$ cat src/rtl/alu_ctrl_sequencer.sv
// -----------------------------------------------------------------------------
// alu_ctrl_sequencer
//
// Sits between instruction decode and the ALU. It accepts one ALU request per
// valid/ready handshake, resolves the full ALU control word from the external
// control word and the active-low mode strobes, and drives it to the ALU as a
// registered control word.
//   - Plain requests (addr_mode_n=1) occupy one EXEC cycle.
//   - Address-mode requests (addr_mode_n=0) occupy ADDR_STEPS cycles: an
//     effective-address add on step 0, then the decoded op on the remaining
//     steps.
//
// Ports
//   clk          in   system clock, rising edge
//   rst_n        in   asynchronous active-low reset
//   req_valid    in   request present
//   req_ready    out  sequencer can accept a request this cycle
//   ctrl_in      in   external ALU control word (used when mov_n=1)
//   mov_n        in   0 = internal operation
//   addr_mode_n  in   0 = address-mode operation
//   incdec_n     in   0 = internal INC/DEC (only with mov_n=0)
//   dec_n        in   0 = DEC, 1 = INC (only with incdec_n=0)
//   alu_ctrl     out  registered ALU control word
//   alu_valid    out  alu_ctrl is a live step
//   step         out  index of the current step
//   busy         out  operation in progress
//   done         out  one-cycle pulse on the final step
// -----------------------------------------------------------------------------
module alu_ctrl_sequencer #(
  parameter int                CTRL_W     = 4,
  parameter int                ADDR_STEPS = 2,
  parameter int                STEP_W     = 3,
  parameter logic [CTRL_W-1:0] CODE_NOP   = 'd0,
  parameter logic [CTRL_W-1:0] CODE_ADD   = 'd1,
  parameter logic [CTRL_W-1:0] CODE_INC   = 'd2,
  parameter logic [CTRL_W-1:0] CODE_DEC   = 'd3,
  parameter logic [CTRL_W-1:0] CODE_MOV   = 'd4
) (
  input  logic              clk,
  input  logic              rst_n,
  input  logic              req_valid,
  output logic              req_ready,
  input  logic [CTRL_W-1:0] ctrl_in,
  input  logic              mov_n,
  input  logic              addr_mode_n,
  input  logic              incdec_n,
  input  logic              dec_n,
  output logic [CTRL_W-1:0] alu_ctrl,
  output logic              alu_valid,
  output logic [STEP_W-1:0] step,
  output logic              busy,
  output logic              done
);

  // Illegal configurations stop elaboration rather than misbehave silently.
  if (ADDR_STEPS < 2 || ADDR_STEPS > 8) begin : g_bad_addr_steps
    $error("alu_ctrl_sequencer: ADDR_STEPS=%0d outside legal range 2..8", ADDR_STEPS);
  end
  if ((1 << STEP_W) < ADDR_STEPS) begin : g_bad_step_w
    $error("alu_ctrl_sequencer: STEP_W=%0d too narrow for ADDR_STEPS=%0d", STEP_W, ADDR_STEPS);
  end

  localparam logic [STEP_W-1:0] LAST_STEP = STEP_W'(ADDR_STEPS - 1);

  typedef enum logic [1:0] {
    S_IDLE = 2'd0,
    S_EXEC = 2'd1,
    S_ADDR = 2'd2
  } state_t;

  state_t            r_state;
  logic [CTRL_W-1:0] r_op;        // decoded op held for the later ADDR steps
  logic [CTRL_W-1:0] r_alu_ctrl;
  logic              r_alu_valid;
  logic [STEP_W-1:0] r_step;
  logic              r_busy;
  logic              r_done;
  logic              r_out_of_reset; // keeps req_ready low until the first clock after reset

  logic [CTRL_W-1:0] w_op;
  logic              w_last;
  logic              w_accept;

  // Decode of the request currently presented at the inputs.
  // NOTE: every combinational output gets a default first so no path leaves it
  // unassigned; otherwise a latch is inferred.
  always_comb begin
    w_op = ctrl_in;
    if (!mov_n) begin
      if (incdec_n)   w_op = CODE_MOV;
      else if (dec_n) w_op = CODE_INC;
      else            w_op = CODE_DEC;
    end
  end

  // The final cycle of an operation doubles as an accept slot, which is what
  // lets back-to-back requests run without a bubble.
  assign w_last    = (r_state == S_EXEC) || (r_state == S_ADDR && r_step == LAST_STEP);
  assign req_ready = r_out_of_reset && (r_state == S_IDLE || w_last);
  assign w_accept  = req_valid && req_ready;

  always_ff @(posedge clk or negedge rst_n) begin
    if (!rst_n) r_out_of_reset <= 1'b0;
    else        r_out_of_reset <= 1'b1;
  end

  // Single FSM block: state and all outputs are registered together, so the
  // ALU never sees a combinational path from the request inputs.
  // NOTE: sequential state uses non-blocking assignments so every flop samples
  // pre-edge values regardless of statement order.
  always_ff @(posedge clk or negedge rst_n) begin
    if (!rst_n) begin
      r_state     <= S_IDLE;
      r_op        <= CODE_NOP;
      r_alu_ctrl  <= CODE_NOP;
      r_alu_valid <= 1'b0;
      r_step      <= '0;
      r_busy      <= 1'b0;
      r_done      <= 1'b0;
    end else if (w_accept) begin
      r_op        <= w_op;
      r_alu_valid <= 1'b1;
      r_busy      <= 1'b1;
      r_step      <= '0;
      if (addr_mode_n) begin
        r_state    <= S_EXEC;
        r_alu_ctrl <= w_op;
        r_done     <= 1'b1;
      end else begin
        r_state    <= S_ADDR;
        r_alu_ctrl <= CODE_ADD;
        r_done     <= 1'b0;   // ADDR_STEPS >= 2, so step 0 is never final
      end
    end else if (r_state == S_ADDR && !w_last) begin
      r_alu_ctrl <= r_op;
      r_step     <= r_step + STEP_W'(1);
      r_done     <= (r_step + STEP_W'(1)) == LAST_STEP;
    end else begin
      // Idle, or a final cycle with no follow-on request.
      r_state     <= S_IDLE;
      r_alu_ctrl  <= CODE_NOP;
      r_alu_valid <= 1'b0;
      r_step      <= '0;
      r_busy      <= 1'b0;
      r_done      <= 1'b0;
    end
  end

  assign alu_ctrl  = r_alu_ctrl;
  assign alu_valid = r_alu_valid;
  assign step      = r_step;
  assign busy      = r_busy;
  assign done      = r_done;

endmodule

$ cat config.mk
export PLATFORM = ihp-sg13g2
export DESIGN_NAME = alu_ctrl_sequencer
export DESIGN_NICKNAME = d
export VERILOG_FILES = /design/src/rtl/alu_ctrl_sequencer.sv
export SDC_FILE = /design/constraint.sdc
export NUM_CORES = 1
export LEC_CHECK = 0
export CORE_MARGIN = 20
export CORE_UTILIZATION = 30
export DETAILED_ROUTE_END_ITERATION = 10
export DONT_BUFFER_PORTS = 1
export PLACE_DENSITY = 0.51
export SLEW_MARGIN = 10
export SYNTH_ARGS = -nofsm -noshare
export SYNTH_HDL_FRONTEND = slang
export SYNTH_SLANG_ARGS = --single-unit
$ cat constraint.sdc
create_clock -name clk -period 1.1 [get_ports clk]
set_input_delay 0.11 -clock clk [delete_from_list [all_inputs] [get_ports clk]]
set_output_delay 0.11 -clock clk [all_outputs]
set_load 0.02 [all_outputs]
After elaboration in Yosys (flattened, before gate mapping):

Index checks and enable logic that the tools add are counted.

* flip-flop bits (word level): 16
* word-level logic and storage cells: 37
* input port bits: 11
* output and inout bits: 11

* $add $sub $neg: 1
* equality and inequality tests: 5
* multiplexer cells: 16
* reduce and logical (&&, ||, !) cells: 8

Operators by type and width (number)
* $mux W4: 4
* $mux W3: 3
* $eq A3 B1 Y1 const B: 2
* $mux W1: 6
* $mux W2: 3
* $logic_and A1 B1 Y1: 4
* $add A3 B1 Y3 const B: 1
* $eq A2 B1 Y1 const B: 1
* $eq A2 B2 Y1 const B: 1
* $logic_not A2 Y1: 1
* $logic_or A1 B1 Y1: 2
* $ne A2 B2 Y1 const B: 1
* $logic_not A1 Y1: 1

Longest topological paths before layout:

Gate-level depths: netlist of the first run.

* depth in word-level cells: 7
* mapped depth: 5
* gate-level depth less buffers: 4

Worst setup path after synthesis of the first run:

Ideal clock, no wire load.

* kind: register -> register
* from: reg r_step[1], in the netlist step[1]
* to: reg r_alu_ctrl[1], in the netlist alu_ctrl[1]
* path buffers: 0
* slack: 131 ps
* clock period less this slack: 969 ps
* stages on the path, launching flop included: 5
* required time: 968 ps
* arrival: 837 ps
* library setup time: 132 ps
* cell sequence: dfrbpq_1 -> or2_1 -> o21ai_1 -> nand4_1 -> o21ai_1

* word-level cells in the longest chain between the ends: 7
* elaborated cells on any way between the ends: 10
* those cells by class: 1 x eq/ne; 2 x mux; 7 x reduce/logical

RTL lines
* start: declaration: line 75 `logic [STEP_W-1:0] r_step;`
* start signal: assignment: line 136 `r_step <= r_step + STEP_W'(1);`
* $eq A3 B1 Y1 (*): line 98 `assign w_last = (r_state == S_EXEC) || (r_state == S_ADDR && r_step == LAST_STEP);`
* $logic_and A1 B1 Y1 (*): line 98
* $logic_or A1 B1 Y1 (*): line 98
* $logic_not A1 Y1 / $logic_or A1 B1 Y1 (equally long branches): line 134, 99
* $logic_and A1 B1 Y1, on equally long branches: line 134, 99
* $mux W4 / $logic_and A1 B1 Y1 (equally long branches): line 134, 100
* $mux W4 (*): line 120 `end else if (w_accept) begin`
* end signal: assignment: line 127 `r_alu_ctrl <= w_op;`
* end signal: assignment: line 135 `r_alu_ctrl <= r_op;`
* end: declaration: line 73 `logic [CTRL_W-1:0] r_alu_ctrl;`

Mark *: on every way between the ends. The rest lies on a longest branch, timed or not.
A chain may end at the register's enable or synchronous reset.

Worst setup path in the final report of the first run:

* from: reg r_step[2], in the netlist step[2]
* to: reg r_op[2]

* word-level cells in the longest chain between the ends: 6

RTL lines
* $eq A3 B1 Y1: line 98
* $logic_and A1 B1 Y1: line 98
* $logic_or A1 B1 Y1: line 98
* $logic_or A1 B1 Y1: line 99 `assign req_ready = r_out_of_reset && (r_state == S_IDLE || w_last);`
* $logic_and A1 B1 Y1: line 99
* $logic_and A1 B1 Y1: line 100 `assign w_accept = req_valid && req_ready;`
* end signal: assignment: line 121 `r_op <= w_op;`
* end: declaration: line 72 `logic [CTRL_W-1:0] r_op;`

Every way passes these cells.

==> impl_results.md, run 1 <==
- Hold Buf Count CTS: 0
- Core area: about 4000 µm²
- Worst slew margin: 89.9%
- CP endpoint kind: register
- Final Max Slew Viols: 0
- Routed via count: 444
- FP Rows: 16
- Avg Cell Area, Syn: about 19 µm²
- Syn Nets: 76
- CTS H-Tree Depth: 2
- First-pass DRT Iterations: 4
- Initial antenna violation count: 0
- Synthesized instance count: between 60 and 70
- WL final: 2370 µm
- WL per Instance: about 30 µm
- Min-Delay Path Class: primary input to register
- Worst reg2reg path depth: 5
- DRC: 0
- Post-DP HPWL: around 1600 µm
- Tot GR Track Use: ~3.2%
- Register area: 784 µm²
- Critical path buffers and inverters: 1
- Synth Cell Area: approximately 1300 µm²
- Nets: 90
- Worst-Skew Late Latency: 0.18 ns
- Number of global-route vias before repair: 473
- XOR/XNOR Fraction of Synth Area: 2.32%
- Hold Crit Depth: 2
- Ys Warns: 1
- CP Class: register to register
- Clock Skew: between 0.006 and 0.007 ns
- Final Cycle Share: approximately 90%
- Crit. path cell count: 5
- Least-Margin Pin Slew: between 0.2 and 0.3 ns
- CP arrival: between 1 and 1.5 ns
- Crit path max-delay cell type: dfrbpq_1
- Starting density of the core: between 30% and 40%
- Crit-path max FO: 7
- Clock tree buffer depth: 2
- Share of layout cells above drive strength 1: approximately 7.8%
- Max-fanout violation count: 0
- IO Pins: 22
- Simple-Gate Fraction of Synth Area: 15.3%
- CTS buffer count: 5
- Initial drt markers: 37
- CTS sink count: 16
- Placer Congestion: approximately 0.51
- Syn-to-layout area delta: 11.1%
- Startpoint Class: register
- # resized after CTS: 0
- Vias per Instance: about 5.8
- Die height: about 100 µm
- CP cell instances: or2_1 > o21ai_1 > nand3_1 > buf_1 > mux2_1
- Post-synthesis sequential area ratio: a little over three fifths
- Max incr delay on CP: 0.19 ns
- Clock slew at reported path FFs: roughly 0.050 ns
- Status: finished, final reports clean
- Wire length on Metal3: ~1100 µm
- Post-route antenna net violation count: 0
- PwrDens: about 1200 nW/µm²
- Routed wl Metal4: approximately 5 µm
- First-pass GRT wire length: ~3400 µm
- Postcts setup bufs: 0
- Post-route minimum period: 1.02 ns
- Synth cell types: 21
- CTS tree: built
- Max rail drop VDD: between 7000 and 8000 µV
- Setup TNS: 0 ns
- Largest family of logic cells by synthesized area: simple AND/OR/NAND/NOR gates
- Maxcap violations: 0
- GRT overflow: 0
- Setup-failing EPs final: 0
- #FFs+latches synth: 16
- RSZ-0062 raised after global routing: no
- Die area: between 10000 and 15000 µm²
- Synth area leader: dfrbpq_1
- Largest net degree at the start of global routing: 17
- Fillers: 251
- Largest cells by area after synthesis: dfrbpq_1 (63%), mux2_1 (5.8%), o21ai_1 (5.1%)
- Final Hold Vio Count: 0
- Mux contribution to synthesized area: 5.79%
- Fmax achieved: between 0.9 and 1 GHz
- Crit-path leading delay family: simple AND/OR/NAND/NOR gates
- Inserted Diodes: 0
- Util after Layout: a little over a third
- Metal2 wire length: 1220 µm
- Critical path required time: between 1 and 1.5 ns
- Multi-input gate area: approximately 420 µm²
- Top cell type's share of synthesized area: a little over three fifths
- Die width: approximately 100 µm
- Complex-gate fraction of the synthesized area: between 10% and 20%
- # port buffers: 0
- Tap Count: 0
- Static Leak: 162 nW
- Root Buffer: buf_2
-- sequential cells by signal (all words and copies together) (netlist names) --
signal and flops:
r_out_of_reset 1, r_op 4, step 3, done 1
alu_ctrl 4, busy 1, r_state 2
-- layout make-up --
class,instances,share of cell area [%]
Sequential cell,16,56.2
Multi-Input combinational cell,42,30.3
Timing Repair Buffer,10,8.46
Clock buffer,5,3.26
Inverter,3,1.17
Tie cell,1,0.521
-- where the power goes --
| group | switching, W | internal, W | total [W] |
|---|---|---|---|
| Clock | 0.000124 | 0.0000899 | 0.000214 |
| Sequential | 0.000108 | 0.00104 | 0.00115 |
| Combinational | 0.000159 | 0.000121 | 0.000280 |
| Total | 0.000391 | 0.00125 | 0.00165 |
-- final timing paths --
check / startpoint / end / slack (ns)
max: step[2]$_DFF_PN0_ / r_op[2]$_DFFE_PN0P_ / 0.08
min: mov_n / alu_ctrl[3]$_DFF_PN0_ / 0.05
max reg2reg: step[2]$_DFF_PN0_ / r_op[2]$_DFFE_PN0P_ / 0.08
min reg2reg: r_op[1]$_DFFE_PN0P_ / alu_ctrl[1]$_DFF_PN0_ / 0.29
max in group asynchronous: rst_n / r_op[1]$_DFFE_PN0P_ / 0.50
min in group asynchronous: rst_n / r_state[1]$_DFFE_PN0P_ / 0.43
-- per-stage QoR --
stage                     worst slack, ns  hold slack, ns  power (W)  instances  instance area [µm²]
after floorplan                     0.131           0.193    0.00136         65                 1250
after global placement              0.139           0.210    0.00143         67                 1270
after detailed placement           0.0939           0.198    0.00143         67                 1270
after CTS                          0.0704         0.00543    0.00165         72                 1310
after global routing               0.0167          0.0227    0.00174         77                 1390
final                              0.0842          0.0467    0.00165         77                 1390
-- Yosys cell counts (all sizes together) --
master,instances
or2,1
xnor2,1
nor2,5
nand3,1
buf,3
nand2b,2
mux2,4
tiehi,1
a21oi,3
xor2,1
nor2b,2
nand2,8
and2,2
dfrbpq,16
a21o,3
nor3,1
o21ai,7
inv,3
nand4,1
-- placed cells by master (no fill, tap or decap) --
master | netlist | routed
dfrbpq_1 | 16 | 16
mux2_1 | 4 | 4
nor2_1 | 5 | 5
nor3_1 | 1 | 1
xnor2_1 | 1 | 1
or2_1 | 1 | 1
nand2b_1 | 1 | 1
inv_1 | 3 | 3
a21oi_1 | 3 | 3
o21ai_1 | 7 | 7
dlygate4sd3_1 | 0 | 5
tiehi | 1 | 1
nand2b_2 | 1 | 1
a21o_1 | 3 | 3
nand4_1 | 1 | 1
nand2_1 | 8 | 8
buf_1 | 2 | 5
nand3_1 | 1 | 1
and2_1 | 2 | 2
buf_2 | 1 | 5
xor2_1 | 1 | 1
nor2b_1 | 2 | 2
-- per-layer routing --
layer	global-route usage, %	share of wire [%]
Metal2	7.95	52
Metal3	5.22	48
Metal5	0	0
Metal4	0	0.21
-- cell families after synthesis --
family / count (synthesis)
other: 1
AND/OR/NAND/NOR: 23
AO/OA/AOI/OAI: 13
XOR/XNOR: 2
multiplexers: 4
buffers and inverters: 6
flip-flops: 16
-- worst register-to-register path, stage by stage (launching register included) --
cell and delay [ns]:
dfrbpq_1 0.19, or2_1 0.10, o21ai_1 0.16, nand3_1 0.11, buf_1 0.17, mux2_1 0.17
No activity file was read; power rests on OpenSTA's default activity.
==> inputs of run 2 (changes only) <==
ABC_AREA = 1   (was default)
==> run 2 against run 1 <==
Net effect:
- via count grew 8.8%
- routed wire length fell by 15%
- register-to-register slack hardly changed
- critical endpoint is now alu_ctrl[0]$_DFF_PN0_
- largest cell class unchanged
==> impl_results.md, run 2 <==
- Status: finished, final reports clean
- Startpoint Class: register
- CTS H-Tree Depth: 2
- Largest cells by area after synthesis: dfrbpq_1 (61%), nand2_1 (11%), inv_1 (4.7%)
- First-pass GRT wire length: approximately 3200 µm
- Die area: roughly 11000 µm²
- Switch Pwr: between 0.0003 and 0.0004 W
- CTS sink count: 16
- Worst setup path start: step[0]$_DFF_PN0_
- Root Buffer: buf_2
- Design Area, Final: between 1000 and 1500 µm²
- Post-DP HPWL: between 1500 and 2000 µm
- # resized after CTS: 0
- Fmax achieved: roughly 0.99 GHz
- P_int: around 0.0012 W
- Static Leak: roughly 160 nW
- Fillers: about 270
- IO Pins: 22
- CTS buffer count: 5
- First-pass DRT Iterations: 4
- Inserted Diodes: 0
- #FFs+latches synth: 16
- Post-route minimum period: 1.01 ns
- CTS tree: built
- Tap Count: 0
- Initial antenna violation count: 0
- Cell Area, Placed: approximately 1300 µm²
- Multi-input gate area: a little over 400 µm²
- Critical R2R Launch: step[0]$_DFF_PN0_
- Hold Buf Count CTS: 0
- Synthesized instance count: 78
- PwrDens: roughly 1200 nW/µm²
- Share of layout cells above drive strength 1: around an eighth
- Synth Cell Area: between 1000 and 1500 µm²
- Post-route antenna net violation count: 0
- Max rail drop VDD: 4670 µV
- WL final: about 2000 µm
- Routed via count: around 480
- Count leader, synth: nand2_1
- Placer Congestion: 0.540
- Crit-path max FO: 8
- Setup-failing EPs final: 0
- Avg Cell Area, Syn: around 16 µm²
- RSZ-0062 raised after global routing: yes
- DRC: 0
- Final Max Slew Viols: 0
- Synth cell count leaders: nand2_1 (19), dfrbpq_1 (16), inv_1 (11), nor2_1 (6), o21ai_1 (6)
- Min-Delay Path Class: primary input to register
- CP Class: register to register
- CP arrival: about 1.1 ns
- Commonest non-fill, non-tap cell in the layout: nand2_1
- Switching share of total power: about a quarter
- Sequential Power Share: between 70% and 80%
- Synth area leader: dfrbpq_1
- Hold Slack: 0.0135 ns
- Initial drt markers: 23
- Number of global-route vias before repair: 509
- Hold_sp: addr_mode_n
- Hold Crit Depth: 1
- Worst-Skew Late Latency: 0.18 ns
- Tot GR Track Use: 2.85%
- Ys Warns: 1
- Least-Margin Pin Slew: 0.199 ns
- Die height: ~110 µm
- # port buffers: 0
- Nets: about 100
- Clock Skew: just over 0.004 ns
- Clock slew at reported path FFs: around 0.05 ns
- Post-synthesis sequential area ratio: around 61%
- Top_reg_cell synth: dfrbpq_1
- Vias per Instance: 5.49
- Top cell type's share of synthesized area: 61.4%
- Final Hold Vio Count: 0
- GRT overflow: 0
- Max-fanout violation count: 0
- Clock tree buffer depth: 2
- Syn Nets: 89
- Core area: about 3900 µm²
- Worst flop-to-flop path endpoint: alu_ctrl[0]$_DFF_PN0_
- Final Cycle Share: between 90% and 100%
- Largest net degree at the start of global routing: 17
- Worst slew margin: about 92%
- WL per Instance: between 20 and 25 µm
- Synth cell types: 17
- Most frequent cells in the layout: nand2_1 (19), dfrbpq_1 (16), inv_1 (11)
- Postcts setup bufs: 0
- Register area: slightly below 800 µm²
- Critical path required time: around 1.2 ns
- Starting density of the core: 32.6%
- Logic pwr share: ~16%
- R2r setup slk: around 0.09 ns
- FP Rows: 16
- CP endpoint: alu_ctrl[0]$_DFF_PN0_
- CP endpoint kind: register
- Worst reg2reg path depth: 7
- Maxcap violations: 0
- Syn-to-layout area delta: 6.53%
- Clk pwr share: between 10% and 20%
- Die width: roughly 110 µm
==> run 2: changes by cell type in the layout (fill, tap and decap cells not counted), sizes merged, moves of 2 or more <==
cell / before / now
nand2: 8 / 20
nand2b: 2 / 0
mux2: 4 / 0
nor2b: 2 / 0
dlygate4sd3: 5 / 0
a21o: 3 / 1
inv: 3 / 13
nor2: 5 / 7
nand4: 1 / 3
and2: 2 / 0
nand3: 1 / 5
==> run 2: critical path, cell delays in order, from the launching register on <==
cell      delay, ns
dfrbpq_1       0.19
inv_2          0.03
nor2_2         0.05
nand3_1        0.09
a21oi_2        0.17
nand2_2        0.16
buf_1          0.12
o21ai_1        0.08
==> run 2: final cells by class <==
cell class              count  area share [%]
clock buffers               5            3.33
repair buffers              6            3.33
multi-input cells          47            29.7
inverters                  13            5.47
tie cells                   1           0.533
flip-flops and latches     16            57.6
==> run 2: metal layers <==
metal   part of all wire, %  track usage, %  wire length (µm)
Metal3                   48            4.78               965
Metal5                    0               0                 0
Metal2                   52            6.89              1050
Metal4                 0.15               0                 3
==> run 2: per-stage QoR <==
stage	TNS (ns)	power, W	worst slack, ns	utilization [%]	cells
floorplan	0	0.00130	0.0840	-	78
global placement	0	0.00140	0.235	33.7	84
detailed placement	0	0.00140	0.223	33.7	84
CTS	0	0.00160	0.0363	34.9	89
global route	-0.000881	0.00167	-0.000881	34.7	88
finish	0	0.00158	0.0890	34.7	88
==> run 2: power groups by stage <==
stage	Combinational (W)	Sequential (W)	Clock, W
finish	0.000257	0.00111	0.000209
global route	0.000302	0.00113	0.000243
CTS	0.000265	0.00112	0.000219
detailed placement	0.000263	0.00113	0
global placement	0.000265	0.00113	0
floorplan	0.000175	0.00113	0
==> run 2: how the worst min path moves through the flow <==
| stage | end |
|---|---|
| after floorplan | r_state[1]$_DFFE_PN0P_ |
| after global placement | alu_ctrl[2]$_DFF_PN0_ |
| after detailed placement | r_state[1]$_DFFE_PN0P_ |
| after CTS | r_state[1]$_DFFE_PN0P_ |
| after global routing | busy$_DFFE_PN0P_ |
| final | r_state[1]$_DFFE_PN0P_ |
==> run 2: cells by family after synthesis <==
logic type	after synthesis	synth area share, %
compound gates	9	7.10
buf+inv	14	6.39
xor+xnor	1	1.14
other cells	1	0.568
simple gates	37	23.4
flops	16	61.4
